This run uses the ASAP7 PDK with modified .lib files. The gates' delay, capacitance and power values were changed, so the results differ from those of the original ASAP7. The other PDK files (.lef, .gds, wire RC) are unchanged.

## src/rtl/cva6_ptw_sv32.sv

```systemverilog
// Sv32 hardware page-table walker feeding cva6_tlb_sv32.update_i.
// Walks one TLB miss at a time: reads the level-1 PTE and, for a pointer
// PTE, the level-0 PTE, with at most one memory read outstanding.
// Produces a one-cycle 63-bit update word
// {valid, is_4M, vpn[19:0], asid[8:0], pte[31:0]} or a one-cycle fault pulse.
// Optional feature macro: PTW_ACCESS_CHECK_EN. When it is defined, a leaf PTE
// with A=0 faults. When it is undefined, the A bit is passed to the TLB as-is.
module cva6_ptw_sv32 #(
  parameter int ASID_WIDTH = 1
) (
  input  logic                  clk_i,
  input  logic                  rst_i,
  input  logic                  flush_i,
  input  logic [21:0]           satp_ppn_i,
  input  logic                  miss_valid_i,
  output logic                  miss_ready_o,
  input  logic [31:0]           miss_vaddr_i,
  input  logic [ASID_WIDTH-1:0] miss_asid_i,
  output logic                  mem_req_valid_o,
  input  logic                  mem_req_ready_i,
  output logic [33:0]           mem_req_addr_o,
  input  logic                  mem_rsp_valid_i,
  input  logic [31:0]           mem_rsp_data_i,
  output logic [62:0]           update_o,
  output logic                  fault_o,
  output logic [31:0]           fault_vaddr_o,
  output logic                  busy_o
);

  typedef enum logic [2:0] {
    S_IDLE    = 3'd0,
    S_L1_REQ  = 3'd1,
    S_L1_WAIT = 3'd2,
    S_L0_REQ  = 3'd3,
    S_L0_WAIT = 3'd4,
    S_DRAIN   = 3'd5
  } state_t;

  state_t                state_r;
  logic [31:0]           vaddr_r;
  logic [ASID_WIDTH-1:0] asid_r;
  logic                  req_valid_r;
  logic [33:0]           req_addr_r;
  logic [62:0]           update_r;
  logic                  fault_r;
  logic [31:0]           fault_vaddr_r;
  logic                  busy_r;

  logic [8:0]            asid_ext_s;
  logic                  pte_invalid_s;
  logic                  pte_leaf_s;
  logic                  misaligned_s;
  logic                  access_fault_s;
  logic                  l1_fault_s;
  logic                  l0_fault_s;
  logic [62:0]           update_l1_s;
  logic [62:0]           update_l0_s;

  // A PTE is malformed when it is not valid or is write-only (W without R).
  function automatic logic pte_is_invalid(input logic [31:0] pte);
    return (~pte[0]) | ((~pte[1]) & pte[2]);
  endfunction

  // A PTE is a leaf when it grants read or execute permission.
  function automatic logic pte_is_leaf(input logic [31:0] pte);
    return pte[1] | pte[3];
  endfunction

  assign miss_ready_o    = (state_r == S_IDLE) & ~flush_i;
  assign mem_req_valid_o = req_valid_r;
  assign mem_req_addr_o  = req_addr_r;
  assign update_o        = update_r;
  assign fault_o         = fault_r;
  assign fault_vaddr_o   = fault_vaddr_r;
  assign busy_o          = busy_r;

  // Decode the PTE currently on the response bus and pre-build the update words.
  always_comb begin
    asid_ext_s                   = 9'd0;
    asid_ext_s[ASID_WIDTH-1:0]   = asid_r;
    pte_invalid_s                = pte_is_invalid(mem_rsp_data_i);
    pte_leaf_s                   = pte_is_leaf(mem_rsp_data_i);
    misaligned_s                 = (mem_rsp_data_i[19:10] != 10'd0);
`ifdef PTW_ACCESS_CHECK_EN
    access_fault_s               = ~mem_rsp_data_i[6];
`else
    access_fault_s               = 1'b0;
`endif
    l1_fault_s  = pte_invalid_s | (pte_leaf_s & (misaligned_s | access_fault_s));
    l0_fault_s  = pte_invalid_s | ~pte_leaf_s | access_fault_s;
    update_l1_s = {1'b1, 1'b1, vaddr_r[31:12], asid_ext_s, mem_rsp_data_i};
    update_l0_s = {1'b1, 1'b0, vaddr_r[31:12], asid_ext_s, mem_rsp_data_i};
  end

  // Walk FSM: sequences the PTE reads and registers every output.
  always_ff @(posedge clk_i) begin
    if (rst_i) begin
      state_r       <= S_IDLE;
      vaddr_r       <= 32'd0;
      asid_r        <= '0;
      req_valid_r   <= 1'b0;
      req_addr_r    <= 34'd0;
      update_r      <= 63'd0;
      fault_r       <= 1'b0;
      fault_vaddr_r <= 32'd0;
      busy_r        <= 1'b0;
    end else begin
      update_r <= 63'd0;
      fault_r  <= 1'b0;
      case (state_r)
        S_IDLE: begin
          if (miss_valid_i && !flush_i) begin
            vaddr_r     <= miss_vaddr_i;
            asid_r      <= miss_asid_i;
            req_addr_r  <= {satp_ppn_i, miss_vaddr_i[31:22], 2'b00};
            req_valid_r <= 1'b1;
            busy_r      <= 1'b1;
            state_r     <= S_L1_REQ;
          end else begin
            state_r <= S_IDLE;
          end
        end
        S_L1_REQ, S_L0_REQ: begin
          if (flush_i) begin
            // A request accepted in the flush cycle still returns data.
            req_valid_r <= 1'b0;
            if (mem_req_ready_i) begin
              state_r <= S_DRAIN;
            end else begin
              state_r <= S_IDLE;
              busy_r  <= 1'b0;
            end
          end else if (mem_req_ready_i) begin
            req_valid_r <= 1'b0;
            state_r     <= (state_r == S_L1_REQ) ? S_L1_WAIT : S_L0_WAIT;
          end else begin
            state_r <= state_r;
          end
        end
        S_L1_WAIT: begin
          if (flush_i) begin
            // A response in the flush cycle is simply discarded.
            if (mem_rsp_valid_i) begin
              state_r <= S_IDLE;
              busy_r  <= 1'b0;
            end else begin
              state_r <= S_DRAIN;
            end
          end else if (mem_rsp_valid_i) begin
            if (l1_fault_s) begin
              fault_r       <= 1'b1;
              fault_vaddr_r <= vaddr_r;
              state_r       <= S_IDLE;
              busy_r        <= 1'b0;
            end else if (pte_leaf_s) begin
              update_r <= update_l1_s;
              state_r  <= S_IDLE;
              busy_r   <= 1'b0;
            end else begin
              req_addr_r  <= {mem_rsp_data_i[31:10], vaddr_r[21:12], 2'b00};
              req_valid_r <= 1'b1;
              state_r     <= S_L0_REQ;
            end
          end else begin
            state_r <= S_L1_WAIT;
          end
        end
        S_L0_WAIT: begin
          if (flush_i) begin
            if (mem_rsp_valid_i) begin
              state_r <= S_IDLE;
              busy_r  <= 1'b0;
            end else begin
              state_r <= S_DRAIN;
            end
          end else if (mem_rsp_valid_i) begin
            if (l0_fault_s) begin
              fault_r       <= 1'b1;
              fault_vaddr_r <= vaddr_r;
            end else begin
              update_r <= update_l0_s;
            end
            state_r <= S_IDLE;
            busy_r  <= 1'b0;
          end else begin
            state_r <= S_L0_WAIT;
          end
        end
        S_DRAIN: begin
          if (mem_rsp_valid_i) begin
            state_r <= S_IDLE;
            busy_r  <= 1'b0;
          end else begin
            state_r <= S_DRAIN;
          end
        end
        default: begin
          state_r     <= S_IDLE;
          req_valid_r <= 1'b0;
          busy_r      <= 1'b0;
        end
      endcase
    end
  end

endmodule

```

## config.mk

```make
export PLATFORM = asap7
export DESIGN_NAME = cva6_ptw_sv32
export DESIGN_NICKNAME = d
export VERILOG_FILES = /design/src/rtl/cva6_ptw_sv32.sv
export SDC_FILE = /design/constraint.sdc
export NUM_CORES = 1
export LEC_CHECK = 0
export ABC_AREA = 1
export BUFFER_PORTS_ARGS = -buffer_cell BUFx2_ASAP7_75t_R
export CAP_MARGIN = 10
export CORE_ASPECT_RATIO = 0.9
export CORE_MARGIN = 1.2
export CORE_UTILIZATION = 54
export CORNER = TC
export DETAILED_ROUTE_END_ITERATION = 12
export PLACE_DENSITY_LB_ADDON = 0.25
export SLEW_MARGIN = 20
export SYNTH_ARGS = -nofsm -noshare
export SYNTH_HDL_FRONTEND = slang
export SYNTH_SLANG_ARGS = --single-unit
export TC_NLDM_LIB_FILES = /design/modified/asap7sc7p5t_AO_RVT_TT_nldm_211120.lib /design/modified/asap7sc7p5t_INVBUF_RVT_TT_nldm_220122.lib /design/modified/asap7sc7p5t_OA_RVT_TT_nldm_211120.lib /design/modified/asap7sc7p5t_SIMPLE_RVT_TT_nldm_211120.lib /design/modified/asap7sc7p5t_SEQ_RVT_TT_nldm_220123.lib
```

## constraint.sdc

```tcl
# times in ps, capacitances in fF
create_clock -name clk_i -period 270 [get_ports clk_i]
set_input_delay 40.5 -clock clk_i [delete_from_list [all_inputs] [get_ports clk_i]]
set_output_delay 40.5 -clock clk_i [all_outputs]
set_load 5 [all_outputs]
```

## asap7_excerpts/config.mk

```make
# From asap7/config.mk (excerpt)
# The design's config.mk overrides what is set with ?=.
export DONT_USE_CELLS          = *x1p*_ASAP7* *xp*_ASAP7*
export DONT_USE_CELLS          += SDF* ICG*
export IO_PLACER_H             ?= M4
export IO_PLACER_V             ?= M5
export MIN_ROUTING_LAYER       ?= M2
export MIN_CLK_ROUTING_LAYER   ?= M4
export MAX_ROUTING_LAYER       ?= M7
```

## asap7_excerpts/tech.lef

```lef
# From asap7/lef/asap7_tech_1x_201209.lef (excerpt)
LAYER M2
  TYPE ROUTING ;
  DIRECTION HORIZONTAL ;
  WIDTH 0.018 ;
  PITCH 0.045 0.036 ;
END M2
LAYER M3
  TYPE ROUTING ;
  DIRECTION VERTICAL ;
  PITCH 0.036 ;
  WIDTH 0.018 ;
END M3
LAYER M4
  TYPE ROUTING ;
  DIRECTION HORIZONTAL ;
  PITCH 0.048 ;
  WIDTH 0.024 ;
END M4
LAYER M5
  TYPE ROUTING ;
  DIRECTION VERTICAL ;
  PITCH 0.048 ;
  WIDTH 0.024 ;
END M5
LAYER M6
  TYPE ROUTING ;
  DIRECTION HORIZONTAL ;
  PITCH 0.064 ;
  WIDTH 0.032 ;
END M6
LAYER M7
  TYPE ROUTING ;
  DIRECTION VERTICAL ;
  PITCH 0.064 ;
  WIDTH 0.032 ;
  TYPE ROUTING ;
  DIRECTION VERTICAL ;
END M7
# From asap7/lef/asap7sc7p5t_28_R_1x_220121a.lef (excerpt)
SITE asap7sc7p5t
  CLASS CORE ;
  SIZE 0.054 BY 0.270 ;
END asap7sc7p5t
```

## asap7_excerpts/setRC.tcl

```tcl
# From asap7/setRC.tcl (excerpt)
# kohm/um and fF/um, for estimates until the routed wires are extracted.
set_layer_rc -layer M2 -resistance 4.62311E-02 -capacitance 1.84542E-01
set_layer_rc -layer M3 -resistance 3.63251E-02 -capacitance 1.53955E-01
set_layer_rc -layer M4 -resistance 2.03083E-02 -capacitance 1.89434E-01
set_layer_rc -layer M5 -resistance 1.93005E-02 -capacitance 1.71593E-01
set_layer_rc -layer M6 -resistance 1.18619E-02 -capacitance 1.76146E-01
set_layer_rc -layer M7 -resistance 1.25311E-02 -capacitance 1.47030E-01
set_wire_rc -signal -resistance 3.23151E-02 -capacitance 1.73323E-01
set_wire_rc -clock -resistance 5.13971E-02 -capacitance 1.44549E-01
```

## asap7_excerpts/modified/cells.lib

```liberty
/* modified .lib: these are not the original PDK's values */
/* Excerpt of the modified library that the flow read. It holds, for a selection of cell families,
   the type with the most total area after synthesis (run 1). It also covers part of the worst setup
   path after layout (run 1). Some of that path's arcs have their delay table, with only the index
   points near the path's slews and loads. Further tables are examples, with their first few index
   points only. All files have the units and conditions of the first. Other cells, attributes and
   tables are omitted. */
/* /design/modified/asap7sc7p5t_AO_RVT_TT_nldm_211120.lib (modified) */
library (asap7sc7p5t_AO_RVT_TT_nldm_211120) {
  delay_model : table_lookup;
  capacitive_load_unit (1,ff);
  leakage_power_unit : "1pW";
  time_unit : "1ps";
  voltage_unit : "1V";
  nom_voltage : 0.7;
  lu_table_template (delay_template_7x7_x1) {
    variable_1 : input_net_transition;
    variable_2 : total_output_net_capacitance;
  }
  power_lut_template (power_template_7x7_x1) {
    variable_1 : input_transition_time;
    variable_2 : total_output_net_capacitance;
  }
  cell (AOI21x1_ASAP7_75t_R) {
    area : 0.11664;
    leakage_power () {
      value : 105.376;
    }
    pin (Y) {
      direction : output;
      function : "(!A1 * !B) + (!A2 * !B)";
      max_capacitance : 23.04;
      timing () {
        related_pin : "A1";
        timing_sense : negative_unate;
        timing_type : combinational;
        cell_rise (delay_template_7x7_x1) {
          index_1 ("5, 10");
          index_2 ("0.36, 0.72");
          values ( \
            "6.25023, 7.4191", \
            "7.20427, 8.36205" \
          );
        }
      }
      internal_power () {
        related_pin : "B";
        when : "(!A1 * !A2)";
        rise_power (power_template_7x7_x1) {
          index_1 ("5, 10, 20");
          index_2 ("0.36, 0.72, 1.44");
          values ( \
            "0.205462, 0.208659, 0.21256", \
            "0.200809, 0.204785, 0.208382", \
            "0.200597, 0.200547, 0.201795" \
          );
        }
      }
    }
    pin (A1) {
      direction : input;
      capacitance : 1.20152;
    }
    pin (A2) {
      direction : input;
      capacitance : 1.04035;
    }
    pin (B) {
      direction : input;
      capacitance : 1.22512;
    }
  }
}
/* /design/modified/asap7sc7p5t_INVBUF_RVT_TT_nldm_220122.lib (modified) */
library (asap7sc7p5t_INVBUF_RVT_TT_nldm_211120) {
  lu_table_template (delay_template_7x7_x1) {
    variable_1 : input_net_transition;
    variable_2 : total_output_net_capacitance;
  }
  cell (BUFx2_ASAP7_75t_R) {
    area : 0.0729;
    leakage_power () {
      value : 150.069;
    }
    pin (Y) {
      direction : output;
      function : "A";
      max_capacitance : 92.16;
    }
    pin (A) {
      direction : input;
      capacitance : 0.582364;
    }
  }
  cell (BUFx3_ASAP7_75t_R) {
    area : 0.08748;
    pin (Y) {
      direction : output;
      function : "A";
      max_capacitance : 92.16;
      timing () {
        related_pin : "A";
        timing_sense : positive_unate;
        timing_type : combinational;
        cell_rise (delay_template_7x7_x1) {
          index_1 ("10, 20, 40");
          index_2 ("5.76, 11.52");
          values ( \
            "18.7402, 24.9692", \
            "21.2992, 27.4613", \
            "25.5403, 31.7801" \
          );
        }
      }
    }
    pin (A) {
      direction : input;
      capacitance : 0.686253;
    }
  }
  cell (INVx1_ASAP7_75t_R) {
    area : 0.04374;
    leakage_power () {
      value : 68.0412;
    }
    pin (Y) {
      direction : output;
      function : "!A";
      max_capacitance : 46.08;
      timing () {
        related_pin : "A";
        timing_sense : negative_unate;
        timing_type : combinational;
        cell_rise (delay_template_7x7_x1) {
          index_1 ("5, 10");
          index_2 ("0.72, 1.44");
          values ( \
            "7.18344, 10.2349", \
            "9.04733, 12.0805" \
          );
        }
      }
    }
    pin (A) {
      direction : input;
      capacitance : 0.743914;
    }
  }
}
/* /design/modified/asap7sc7p5t_OA_RVT_TT_nldm_211120.lib (modified) */
library (asap7sc7p5t_OA_RVT_TT_nldm_211120) {
  lu_table_template (delay_template_7x7_x1) {
    variable_1 : input_net_transition;
    variable_2 : total_output_net_capacitance;
  }
  cell (OA211x2_ASAP7_75t_R) {
    area : 0.11664;
    leakage_power () {
      value : 148.939;
    }
    pin (Y) {
      direction : output;
      function : "(A1 * B * C) + (A2 * B * C)";
      max_capacitance : 92.16;
      timing () {
        related_pin : "A1";
        timing_sense : positive_unate;
        timing_type : combinational;
        cell_rise (delay_template_7x7_x1) {
          index_1 ("5, 10");
          index_2 ("1.44, 2.88, 5.76");
          values ( \
            "25.2677, 29.289, 36.0028", \
            "26.6211, 30.6473, 37.3532" \
          );
        }
      }
    }
    pin (A1) {
      direction : input;
      capacitance : 0.58571;
    }
    pin (A2) {
      direction : input;
      capacitance : 0.62029;
    }
    pin (B) {
      direction : input;
      capacitance : 0.472574;
    }
    pin (C) {
      direction : input;
      capacitance : 0.485345;
    }
  }
}
/* /design/modified/asap7sc7p5t_SIMPLE_RVT_TT_nldm_211120.lib (modified) */
library (asap7sc7p5t_SIMPLE_RVT_TT_nldm_211120) {
  lu_table_template (delay_template_7x7_x1) {
    variable_1 : input_net_transition;
    variable_2 : total_output_net_capacitance;
  }
  power_lut_template (power_template_7x7_x1) {
    variable_1 : input_transition_time;
    variable_2 : total_output_net_capacitance;
  }
  cell (AND2x2_ASAP7_75t_R) {
    area : 0.08748;
    leakage_power () {
      value : 113.837;
    }
    pin (Y) {
      direction : output;
      function : "(A * B)";
      max_capacitance : 92.16;
      timing () {
        related_pin : "B";
        timing_sense : positive_unate;
        timing_type : combinational;
        cell_rise (delay_template_7x7_x1) {
          index_1 ("20, 40");
          index_2 ("1.44, 2.88");
          values ( \
            "16.6222, 19.0915", \
            "20.1381, 22.6678" \
          );
        }
      }
    }
    pin (A) {
      direction : input;
      capacitance : 0.536492;
    }
    pin (B) {
      direction : input;
      capacitance : 0.584217;
    }
  }
  cell (AND3x1_ASAP7_75t_R) {
    area : 0.08748;
    pin (Y) {
      direction : output;
      function : "(A * B * C)";
      max_capacitance : 46.08;
      timing () {
        related_pin : "B";
        timing_sense : positive_unate;
        timing_type : combinational;
        cell_rise (delay_template_7x7_x1) {
          index_1 ("20, 40");
          index_2 ("2.88, 5.76");
          values ( \
            "25.2009, 33.353", \
            "28.0434, 36.2445" \
          );
        }
      }
    }
    pin (A) {
      direction : input;
      capacitance : 0.654628;
    }
    pin (B) {
      direction : input;
      capacitance : 0.613847;
    }
    pin (C) {
      direction : input;
      capacitance : 0.613042;
    }
  }
  cell (NAND2x1_ASAP7_75t_R) {
    area : 0.08748;
    leakage_power () {
      value : 76.6378;
    }
    pin (Y) {
      direction : output;
      function : "(!A) + (!B)";
      max_capacitance : 46.08;
      timing () {
        related_pin : "A";
        timing_sense : negative_unate;
        timing_type : combinational;
        cell_rise (delay_template_7x7_x1) {
          index_1 ("5, 10, 20");
          index_2 ("0.72, 1.44, 2.88");
          values ( \
            "8.92431, 11.4735, 16.4456", \
            "10.3995, 13.0324, 17.9879", \
            "13.5456, 16.1289, 21.1458" \
          );
        }
      }
      internal_power () {
        related_pin : "B";
        rise_power (power_template_7x7_x1) {
          index_1 ("5, 10");
          index_2 ("0.72, 1.44, 2.88");
          values ( \
            "0.193895, 0.201608, 0.207855", \
            "0.186267, 0.19231, 0.1993" \
          );
        }
      }
    }
    pin (A) {
      direction : input;
      capacitance : 1.12881;
    }
    pin (B) {
      direction : input;
      capacitance : 1.12898;
    }
  }
  cell (NOR2x1_ASAP7_75t_R) {
    area : 0.08748;
    leakage_power () {
      value : 84.5247;
    }
    pin (Y) {
      direction : output;
      function : "(!A * !B)";
      max_capacitance : 46.08;
      timing () {
        related_pin : "A";
        timing_sense : negative_unate;
        timing_type : combinational;
        cell_rise (delay_template_7x7_x1) {
          index_1 ("5, 10, 20");
          index_2 ("0.72, 1.44, 2.88");
          values ( \
            "11.2054, 14.5927, 21.2658", \
            "13.0207, 16.4348, 23.1426", \
            "15.903, 19.702, 26.4458" \
          );
        }
      }
    }
    pin (A) {
      direction : input;
      capacitance : 1.13154;
    }
    pin (B) {
      direction : input;
      capacitance : 1.14941;
    }
  }
  cell (TIELOx1_ASAP7_75t_R) {
    area : 0.04374;
    leakage_power () {
      value : 2.08604;
    }
    pin (L) {
      direction : output;
      function : "0";
    }
  }
}
/* /design/modified/asap7sc7p5t_SEQ_RVT_TT_nldm_220123.lib (modified) */
library (asap7sc7p5t_SEQ_RVT_TT_nldm_220123) {
  lu_table_template (delay_template_7x7) {
    variable_1 : input_net_transition;
    variable_2 : total_output_net_capacitance;
  }
  power_lut_template (passive_power_template_7x1) {
    variable_1 : input_transition_time;
  }
  cell (DFFHQNx1_ASAP7_75t_R) {
    area : 0.2916;
    leakage_power () {
      value : 275.684;
    }
    pin (QN) {
      direction : output;
      function : "IQN";
      max_capacitance : 46.08;
      timing () {
        related_pin : "CLK";
        timing_sense : non_unate;
        timing_type : rising_edge;
        cell_rise (delay_template_7x7) {
          index_1 ("10, 20");
          index_2 ("1.44, 2.88");
          values ( \
            "50.8152, 58.3564", \
            "53.9119, 61.4523" \
          );
        }
      }
    }
    pin (CLK) {
      direction : input;
      capacitance : 0.598167;
      internal_power () {
        when : "(!D * !QN)";
        fall_power (passive_power_template_7x1) {
          index_1 ("5, 10");
          values ( \
            "0.447593, 0.444916" \
          );
        }
      }
    }
    pin (D) {
      direction : input;
      capacitance : 0.704116;
    }
    ff (IQN,IQNN) {
      clocked_on : "CLK";
      next_state : "!D";
    }
  }
}
```

(results with the modified .lib)
; ---- Use of the excerpt's cells after synthesis (run 1)
[synth_cell_usage]
columns = cell, count, total_area_um2
row1 = DFFHQNx1, 157, 45.781
row2 = AOI21x1, 123, 14.347
row3 = NAND2x1, 97, 8.486
row4 = INVx1, 175, 7.654
row5 = AND2x2, 75, 6.561
row6 = OA211x2, 35, 4.082
row7 = BUFx2, 43, 3.135
row8 = AND3x1, 10, 0.875
row9 = BUFx3, 9, 0.787
row10 = NOR2x1, 7, 0.612
row11 = TIELOx1, 1, 0.044
row12 = other types (13), 110, 10.979
row13 = total, 842, 103.343

; ---- Worst setup path after layout (run 1), arc by arc
; Loads are pin plus wire capacitance. Wire resistance can move a delay away from a plain table lookup.
[layout_path_start]
path_type = flip-flop to output port
launch_clk_at_ps = 66.6
[layout_path_arcs]
columns = cell, pins, edge_in_out, input_wire_delay_ps, input_transition_ps, fanout, output_load_fF, arc_delay_ps, t_out_ps
row1 = DFFHQNx1, CLK -> QN, rise -> rise, 0.0, 13.4, 2, 1.80, 53.7, 120.3
row2 = AND3x1, B -> Y, rise -> rise, 0.2, 26.7, 4, 4.73, 31.1, 151.5
row3 = BUFx3, A -> Y, rise -> rise, 0.7, 33.5, 12, 9.42, 27.2, 179.3
row4 = AND2x2, B -> Y, rise -> rise, 0.4, 27.2, 1, 1.63, 18.1, 197.8
row5 = BUFx2, A -> Y, rise -> rise, 0.4, 9.1, 1, 5.40, 21.3, 219.5
[layout_capture]
arrival_time_ps = 220.0
required_ps = 229.5
path_slack_ps = 9.5

(results with the modified .lib)
==> results of run 1 <==
## worst max-delay path by stage
stage	from	endpoint	slack, ps	cells past startpoint
4_1_cts	state_r[2]	miss_ready_o	9	4
2_1_floorplan	state_r[1]	fault_vaddr_o[12]	49	9
3_5_place_dp	state_r[1]	mem_req_valid_o	15	8
3_3_place_gp	state_r[1]	mem_req_valid_o	18	8
5_1_grt	state_r[0]	miss_ready_o	2	4
6_report	state_r[0]	miss_ready_o	10	4
## layout make-up
type | count | share of cell area (%)
Clock inverter | 9 | 0.8269
Tap cell | 96 | 2.145
Sequential cell | 157 | 35.09
Inverter | 179 | 6.045
Clock buffer | 23 | 3.743
Timing Repair Buffer | 315 | 18.24
Tie cell | 10 | 0.3352
Multi-Input combinational cell | 440 | 33.58
## kinds of logic (layout without fill, tap and decap cells)
| group | Yosys count | after routing | synth area share, % |
|---|---|---|---|
| compound gates | 246 | 246 | 25.63 |
| buf+inv | 244 | 526 | 13.26 |
| simple gates | 194 | 194 | 16.76 |
| flops | 157 | 157 | 44.30 |
| other cells | 1 | 10 | 0.04233 |
## cell usage after synthesis (2+ instances only)
cell type  number  area, sq um
INVx1         175        7.655
DFFHQNx1      157        45.78
AOI21x1       123        14.35
NAND2x1        97        8.486
AO21x1         80        6.998
AND2x2         75        6.561
BUFx2          43        3.135
OA211x2        35        4.082
BUFx6f         13        1.895
AND3x1         10       0.8748
BUFx3           9       0.7873
NOR2x1          7       0.6124
INVx2           4       0.2333
OAI21x1         3       0.3499
NAND2x2         2       0.2916
## sequential cells by signal, summed over array words and instances (netlist names)
| register | flops |
|---|---|
| vaddr_r | 32 |
| mem_req_addr_o | 32 |
| update_o | 54 |
| busy_o | 1 |
| state_r | 3 |
| fault_vaddr_o | 32 |
| asid_r | 1 |
| fault_o | 1 |
| mem_req_valid_o | 1 |
## through the flow
stage                     utilization [%]  cell area (sq um)
final                               69.31              130.5
after global routing                69.31              130.5
after CTS                           68.34              128.7
after global placement              62.90              118.4
after floorplan                         -              103.7
after detailed placement            62.90              118.4
## per-layer routing
metal	part of all wire, %	routed length (microns)	vias to the layer above
M1	-	-	3134
M2	37	867	3868
M3	46	1061	481
M4	11	249	157
M5	6.2	145	0
M6	0	0	0
M7	0	0	-
## where the power goes
group          switching, W  internal (W)  total, W  leakage, nW
Combinational      0.000441      0.000222  0.000663         81.0
Clock              0.000340      0.000283  0.000623         9.48
Sequential        0.0000628      0.000648  0.000711         41.7
Total              0.000844       0.00115   0.00200          132
## worst max-delay path, cell delays in order (launching register included)
cell and delay [ps]:
DFFHQNx1 54, AND3x1 31, BUFx3 27, AND2x2 18
BUFx2 21
## timing repair
action | 4_1_cts | 5_1_grt
setup buffers | 3 | 0
endpoints found under the hold margin | 39 | 25
setup endpoints to repair | 1 | 0
hold buffers | 55 | 25
==> flow_summary.ini, run 1 <==
[placed_design]
placed_cells = 1114
dp_hpwl_microns = 1613
post-place-ws_ps = 15.32
place_congestion = 0.5640
io_buffers = 215

[setup_path]
critPathKind = reg2out
endpoint_kind = primary output
worstPathMaxFanout = 12
critPathArrivalTime_ps = 220
reg2reg_slack_ps = 14
cp.required_ps = 230
r2r_cells = 9
r2r-start = state_r[1]
rr_endpoint = mem_req_valid_o
worstSetupStartpointType = register

[sta]
skew_ps = 4.675
clock.fmax_ghz = 3.839
maxSlewViolCount = 0
period_needed_ps = 260.5
timing.setup.tns_ps = 0
tightestPinTransition_ps = 224.4
setup_viol = 0
hold-worst-slack_ps = 2.316
relSlewSlack_pct = 29.87
finalWorstSetupSlack_ps = 9.512
min_period_over_period_pct = 96.48
hold_viol = 0
rsz0062_at_grt = no

[die]
pin_count = 226
row_count = 48
die_w_microns = 16.98
die_h_microns = 15.52
initial_utilization_pct = 54.89
fp.dieArea_sq_um = 263.6
core_area_sq_um = 188.3

[worst_hold_path]
min_path_cells = 4
hp-class = in2reg
holdPathEnd = mem_req_addr_o[25]
min_from = satp_ppn_i[13]

[final_layout]
register_area_sq_um = 45.78
final_common_cell = BUFx2
final_cell_mix = BUFx2 (294), INVx1 (175), DFFHQNx1 (157), AOI21x1 (123), NAND2x1 (97)
nFillCells = 992
fin_cells = 1229
antenna_cells = 0
nNetsFinal = 1213
drive_gt1_share_pct = 41.31
multi_input_area_sq_um = 43.81
area_growth_pct = 26.26

[run]
maxCapViolations = 0

[synth]
ys.warnings.count = 1
syn_inst = 842
syn_area_per_cell_sq_um = 0.1227
synth-seq-area-share_pct = 44.30
synth.distinct_cells = 24
ys_async_sr_fraction_pct = 0
synth_area_sq_um = 103.3
synth_ff_type = DFFHQNx1
ys_seq_elements = 157

[clock_network]
cts-root-buf = BUFx4
ctsResizeCount = 0
path_clk_slew_ps = 16
cts.sinks = 157
clk_latency_ps = 68
cts-htree-levels = 4
clock_path_buffers = 2
cts_tree = done
cts_made_buffers = 17

[grt]
grt_pass1_vias = 7072
grt_max_degree = 68
grt_usage_pct = 10.58
grt_util_m3_pct = 20.07
grt_pass1_wl_microns = 3545
grt_overflow = 0
busiest_layer = M2
use_m4_pct = 4.262
use_m2_pct = 23.24

[power_and_ir_drop]
p_per_area_nw_per_um2 = 15310
power.total_w = 0.001997
p_leak_nw = 132.1
ir_worst_vdd_mv = 5.497

[run_status]
status = complete, no violations

[detailed_routing]
drtIter0Drc = 107
wl_microns = 2322
ant_nets = 0
num_vias = 7640
routedWlPerCell_microns = 1.889
drc_errors = 0
dr.pass1.iters = 4
via_per_inst = 6.216
Note: power is estimated with default switching activity, not from simulation.
==> inputs of run 2 (changes only) <==
--- a/config.mk
+++ b/config.mk
@@ -9,7 +9,7 @@
 export BUFFER_PORTS_ARGS = -buffer_cell BUFx2_ASAP7_75t_R
 export CAP_MARGIN = 10
 export CORE_ASPECT_RATIO = 0.9
-export CORE_MARGIN = 1.2
+export CORE_MARGIN = 1
 export CORE_UTILIZATION = 54
 export CORNER = TC
 export DETAILED_ROUTE_END_ITERATION = 12
(results with the modified .lib)
==> run 2 against run 1 <==
Cell area rose by 0.15%. Worst hold slack worse by 0.20 ps. Power is 1.2% lower. Sequential power is essentially flat. Critical endpoint unchanged. Sequential cell count unchanged. Core utilization rose by 0.10 points. Fmax increased by 0.60%. Non-clock buffer count increased by 5.
==> flow_summary.ini, run 2 (synthesis results as in run 1) <==
[setup_path]
critical_path.startpoint = state_r[0]
crit_family = flip-flops
crit_chain = AND3x1, BUFx3, AND2x2, BUFx2
endpoint = miss_ready_o
endpoint_kind = primary output
worstSetupStartpointType = register
slowest_delay_ps = 53
slowest_stage = DFFHQNx1
worstPathMaxFanout = 12
rr_endpoint = mem_req_addr_o[8]
critPathKind = reg2out
reg2reg_slack_ps = 23
critPathArrivalTime_ps = 218
cp.required_ps = 230
r2r_cells = 8
crit_buf_inv = 2
r2r-start = state_r[1]
cp_num_cells = 4

[final_layout]
nFillCells = 1027
area_growth_pct = 26.44
final_cell_mix = BUFx2 (296), INVx1 (175), DFFHQNx1 (156), AOI21x1 (123), NAND2x1 (97)
largest_reg_flops = 54
final_common_cell = BUFx2
antenna_cells = 0
nNetsFinal = 1218
drive_gt1_share_pct = 41.65

[clock_network]
path_clk_slew_ps = 14
clock_path_buffers = 2
clk_latency_ps = 69
cts_made_buffers = 17
cts.sinks = 157
cts-root-buf = BUFx4
cts_tree = done
cts-htree-levels = 4

[die]
die_w_microns = 16.58
fp.dieArea_sq_um = 250.8
initial_utilization_pct = 54.89
core_area_sq_um = 188.3
row_count = 48
die_h_microns = 15.12
pin_count = 226

[detailed_routing]
via_per_inst = 6.160
wl_microns = 2246
routedWlPerCell_microns = 1.820
num_vias = 7601
drtIter0Drc = 158
drc_errors = 0
dr.pass1.iters = 4
ant_nets = 0

[worst_hold_path]
hp-class = in2reg

[sta]
finalWorstSetupSlack_ps = 11.08
tightestPinTransition_ps = 156.2
setup_viol = 0
timing.setup.tns_ps = 0
skew_ps = 5.714
hold_viol = 0
relSlewSlack_pct = 51.18
maxSlewViolCount = 0
min_period_over_period_pct = 95.90
rsz0062_at_grt = no
period_needed_ps = 258.9
clock.fmax_ghz = 3.862

[grt]
grt_usage_pct = 10.88
grt_pass1_vias = 7340
grt_max_degree = 68
grt_pass1_wl_microns = 3503
grt_overflow = 0

[placed_design]
place_congestion = 0.5604
io_buffers = 215
post-place-ws_ps = 26.33
dp_hpwl_microns = 1601

[run_status]
status = complete, no violations

[power_and_ir_drop]
ir_worst_vdd_mv = 5.149
p_per_area_nw_per_um2 = 15100
p_leak_nw = 132.5

[run]
maxCapViolations = 0
-- run 2: cell type report --
| cell class | instances | area, sq um | share of cell area (%) |
|---|---|---|---|
| tap | 96 | 2.799 | 2.142 |
| multi-input combinational | 440 | 43.81 | 33.53 |
| timing repair buffer | 320 | 24.26 | 18.57 |
| sequential | 157 | 45.80 | 35.05 |
| clock buffer | 22 | 4.534 | 3.470 |
| clock inverter | 10 | 1.137 | 0.8703 |
| tie | 10 | 0.4374 | 0.3347 |
| inverter | 179 | 7.888 | 6.037 |
-- run 2: per-layer routing --
metal / up-vias / track usage [%] / wire, microns / share of wire (%)
M7: - / 0 / 0 / 0
M6: 0 / 0 / 0 / 0
M5: 2 / 4.346 / 121 / 5.4
M4: 143 / 4.369 / 221 / 9.8
M3: 446 / 21.12 / 1062 / 47
M2: 3866 / 23.45 / 840 / 37
M1: 3144 / - / - / -
-- run 2: worst min path at each step --
stage / endpoint / cells past startpoint / slack (ps) / start
floorplan: update_o[10] / 2 / 42 / mem_rsp_data_i[10]
global placement: update_o[32] / 1 / 50 / asid_r
detailed placement: update_o[32] / 1 / 50 / asid_r
CTS: vaddr_r[8] / 2 / 0.05 / miss_vaddr_i[8]
global route: mem_req_addr_o[21] / 4 / 0.03 / satp_ppn_i[9]
finish: update_o[11] / 4 / 2 / mem_rsp_data_i[11]
-- run 2: metrics by stage --
stage | utilization [%] | cell area (sq um) | power (W) | instances | hold slack (ps)
finish | 69.41 | 130.7 | 0.001973 | 1234 | 2.116
global route | 69.41 | 130.7 | 0.002033 | 1234 | 0.03200
CTS | 68.17 | 128.3 | 0.001974 | 1202 | 0.04861
detailed placement | 63.07 | 118.7 | 0.001372 | 1117 | 49.55
global placement | 63.07 | 118.7 | 0.001367 | 1117 | 49.51
floorplan | - | 103.7 | 0.001270 | 851 | 42.39
-- run 2: tightest hold or removal path, cell delays in order --
cell and delay [ps]:
BUFx2 12, BUFx2 16, INVx1 9, AOI21x1 6
-- run 2: power breakdown --
| group | internal [W] | total (W) | switching [W] | leakage (nW) |
|---|---|---|---|---|
| Sequential | 0.000649 | 0.000712 | 0.0000633 | 41.7 |
| Combinational | 0.000224 | 0.000663 | 0.000438 | 81.8 |
| Clock | 0.000266 | 0.000598 | 0.000332 | 8.97 |
| Total | 0.00114 | 0.00197 | 0.000834 | 132 |
-- run 2: timing repair --
action,4_1_cts,5_1_grt
setup buffers,3,0
gates resized for setup,1,0
hold buffers,50,32
endpoints found under the setup margin,1,0
endpoints found under the hold margin,38,32
==> inputs of run 3 (changes only) <==
--- a/config.mk
+++ b/config.mk
@@ -5,12 +5,11 @@
 export SDC_FILE = /design/constraint.sdc
 export NUM_CORES = 1
 export LEC_CHECK = 0
-export ABC_AREA = 1
 export BUFFER_PORTS_ARGS = -buffer_cell BUFx2_ASAP7_75t_R
 export CAP_MARGIN = 10
 export CORE_ASPECT_RATIO = 0.9
 export CORE_MARGIN = 1
-export CORE_UTILIZATION = 54
+export CORE_UTILIZATION = 53
 export CORNER = TC
 export DETAILED_ROUTE_END_ITERATION = 12
 export PLACE_DENSITY_LB_ADDON = 0.25
(results with the modified .lib)
==> run 3 against run 2 <==
Sequential share of layout area is 1.3 points higher. Via count is 2.7% lower. Power is 27% lower. Setup slack worse by 7.3 ps. Critical path depth is 2 higher. Count of clock-buffer cells in the layout stayed put. Cell area is 3.7% lower. First-iteration DRC count is 26% higher. Synthesized cell count is 11% lower. Synthesized area is 8.2% lower. Non-clock buffer count is 17 higher. Clock skew is 1.6 ps lower. Largest power group is now clock.
==> flow_summary.ini, run 3 <==
[final_layout]
nNetsFinal = 1147
antenna_cells = 0
final_cell_mix = BUFx2 (298), INVx1 (163), DFFHQNx1 (157), OA211x2 (104), AND2x2 (101)
fin_cells = 1159
post-route-util_pct = 72.14
area_growth_pct = 32.66
drive_gt1_share_pct = 55.67
final_common_cell = BUFx2
largest_reg_flops = 54

[placed_design]
dp_hpwl_microns = 1526
place_congestion = 0.5691
placed_cells = 1043
post-place-ws_ps = -22.21
io_buffers = 215

[setup_path]
worstPathMaxFanout = 12
endpoint_kind = register
reg2reg_slack_ps = 4
worstSetupStartpointType = register
critPathKind = reg2reg
critical_path.startpoint = state_r[0]
critPathArrivalTime_ps = 326
rr_endpoint = mem_req_addr_o[16]
cp.required_ps = 330
r2r-start = state_r[0]
r2r_cells = 6

[grt]
busiest_layer = M2
grt_overflow = 0
grt_max_degree = 69
grt_usage_pct = 10.96
use_m4_pct = 3.979
grt_pass1_vias = 6932
grt_util_m3_pct = 21.03
use_m2_pct = 24.46
grt_pass1_wl_microns = 3327

[worst_hold_path]
hp-class = in2reg
min_path_cells = 2
min_from = miss_vaddr_i[21]
holdPathEnd = vaddr_r[21]

[synth]
synthTopCellsByArea = DFFHQNx1 (48%), OA211x2 (13%), AND2x2 (9.3%), INVx1 (7.6%), OR3x1 (5.5%)
syn_area_per_cell_sq_um = 0.1264
syn_inst = 750
yosysTopAreaCell = DFFHQNx1
ys.warnings.count = 1
synth_common_cells = INVx1 (165), DFFHQNx1 (157), OA211x2 (104), AND2x2 (101), OR3x1 (60)
synth.distinct_cells = 30
synth.most_common_cell = INVx1
synth.top_cell.area_share_pct = 48.28
ys_async_sr_fraction_pct = 0
synth_ff_type = DFFHQNx1
synth-seq-area-share_pct = 48.28
ys_seq_elements = 157
synth_area_sq_um = 94.83

[die]
die_h_microns = 14.69
initial_utilization_pct = 54.38
row_count = 46
die_w_microns = 16.10
fp.dieArea_sq_um = 236.5
core_area_sq_um = 174.4
pin_count = 226

[clock_network]
cts_tree = done
cts-htree-levels = 4
cts_made_buffers = 17
clock_path_buffers = 2
path_clk_slew_ps = 14
clk_latency_ps = 67
cts-root-buf = BUFx4
cts.sinks = 157

[run_status]
status = complete, no violations

[power_and_ir_drop]
p_leak_nw = 136.3
ir_worst_vdd_mv = 4.917
p_per_area_nw_per_um2 = 11370

[detailed_routing]
num_vias = 7395
dr.pass1.iters = 3
ant_nets = 0
via_per_inst = 6.381
drtIter0Drc = 199
routedWlPerCell_microns = 1.846
drc_errors = 0
wl_microns = 2140

[sta]
relSlewSlack_pct = 53.58
hold-worst-slack_ps = 4.418
tightestPinTransition_ps = 148.5
rsz0062_at_grt = yes
setup_viol = 0
hold_viol = 0
min_period_over_period_pct = 98.59
clock.fmax_ghz = 3.757
skew_ps = 4.070
finalWorstSetupSlack_ps = 3.815
timing.setup.tns_ps = 0
period_needed_ps = 266.2
maxSlewViolCount = 0

[run]
maxCapViolations = 0
[run 3: changes by cell type after synthesis, sizes merged, moves of 3 or more]
cell | previous run | this run
AOI211 | 1 | 13
AND2 | 76 | 101
OA211 | 35 | 104
OR2 | 0 | 5
OA21 | 1 | 6
OR4 | 0 | 5
INV | 179 | 166
AND3 | 11 | 3
NAND2 | 99 | 48
OR3 | 0 | 60
AOI21 | 123 | 1
BUF | 65 | 61
NOR2 | 8 | 5
AO21 | 81 | 5
[run 3: through the flow]
step                      instance area, sq um  power [W]
final                                    125.8   0.001431
after global routing                     125.8   0.001468
after CTS                                124.2   0.001434
after detailed placement                 113.1  0.0008119
after global placement                   113.1  0.0008109
after floorplan                          95.41  0.0007580
[run 3: area by class of cell]
cell class	count	area, sq um
fill	897	48.58
sequential	157	45.78
multi-input combinational	365	36.97
timing repair buffer	337	26.13
inverter	166	7.305
clock buffer	22	4.549
tap	92	2.683
clock inverter	10	1.939
tie	10	0.4374
[run 3: timing repair]
action / in CTS / in global routing
gates resized for setup: 0 / 0
setup buffers: 0 / 1
endpoints found under the hold margin: 36 / 20
setup endpoints to repair: 0 / 19
hold buffers: 63 / 20
[run 3: cells by family (layout without fill, tap and decap cells)]
group	count (synthesis)	count (layout)	synth area share, %
flip-flops	157	157	48.28
other	1	10	0.04613
AO/OA/AOI/OAI	135	135	17.44
buffers and inverters	227	535	12.75
AND/OR/NAND/NOR	230	230	21.49
[run 3: critical path, stage by stage, from the launching register on]
cell,delay [ps]
DFFHQNx1,60
NAND2x2,20
OR4x1,55
AO22x2,31
BUFx6f,21
OR3x1,35
OA211x2,35
[run 3: routing by layer]
layer  vias up  wire [microns]
M6           0               0
M7           -               0
M3         491             978
M5           0             142
M4         156             230
M1        2970               -
M2        3778             789
[run 3: how the worst max path moves through the flow]
stage | end | slack (ps) | cells after the start
after floorplan | mem_req_addr_o[15] | -5 | 6
after global placement | fault_vaddr_o[5] | -18 | 7
after detailed placement | fault_vaddr_o[4] | -22 | 7
after CTS | mem_req_addr_o[16] | 2 | 6
after global routing | mem_req_addr_o[16] | -2 | 6
final | mem_req_addr_o[16] | 4 | 6
[run 3: report_power, final]
part | internal [W] | leakage [nW] | switching (W)
sequential | 0.000571 | 41.7 | 0.0000181
combinational | 0.0000937 | 85.2 | 0.000130
clock | 0.000273 | 9.34 | 0.000345
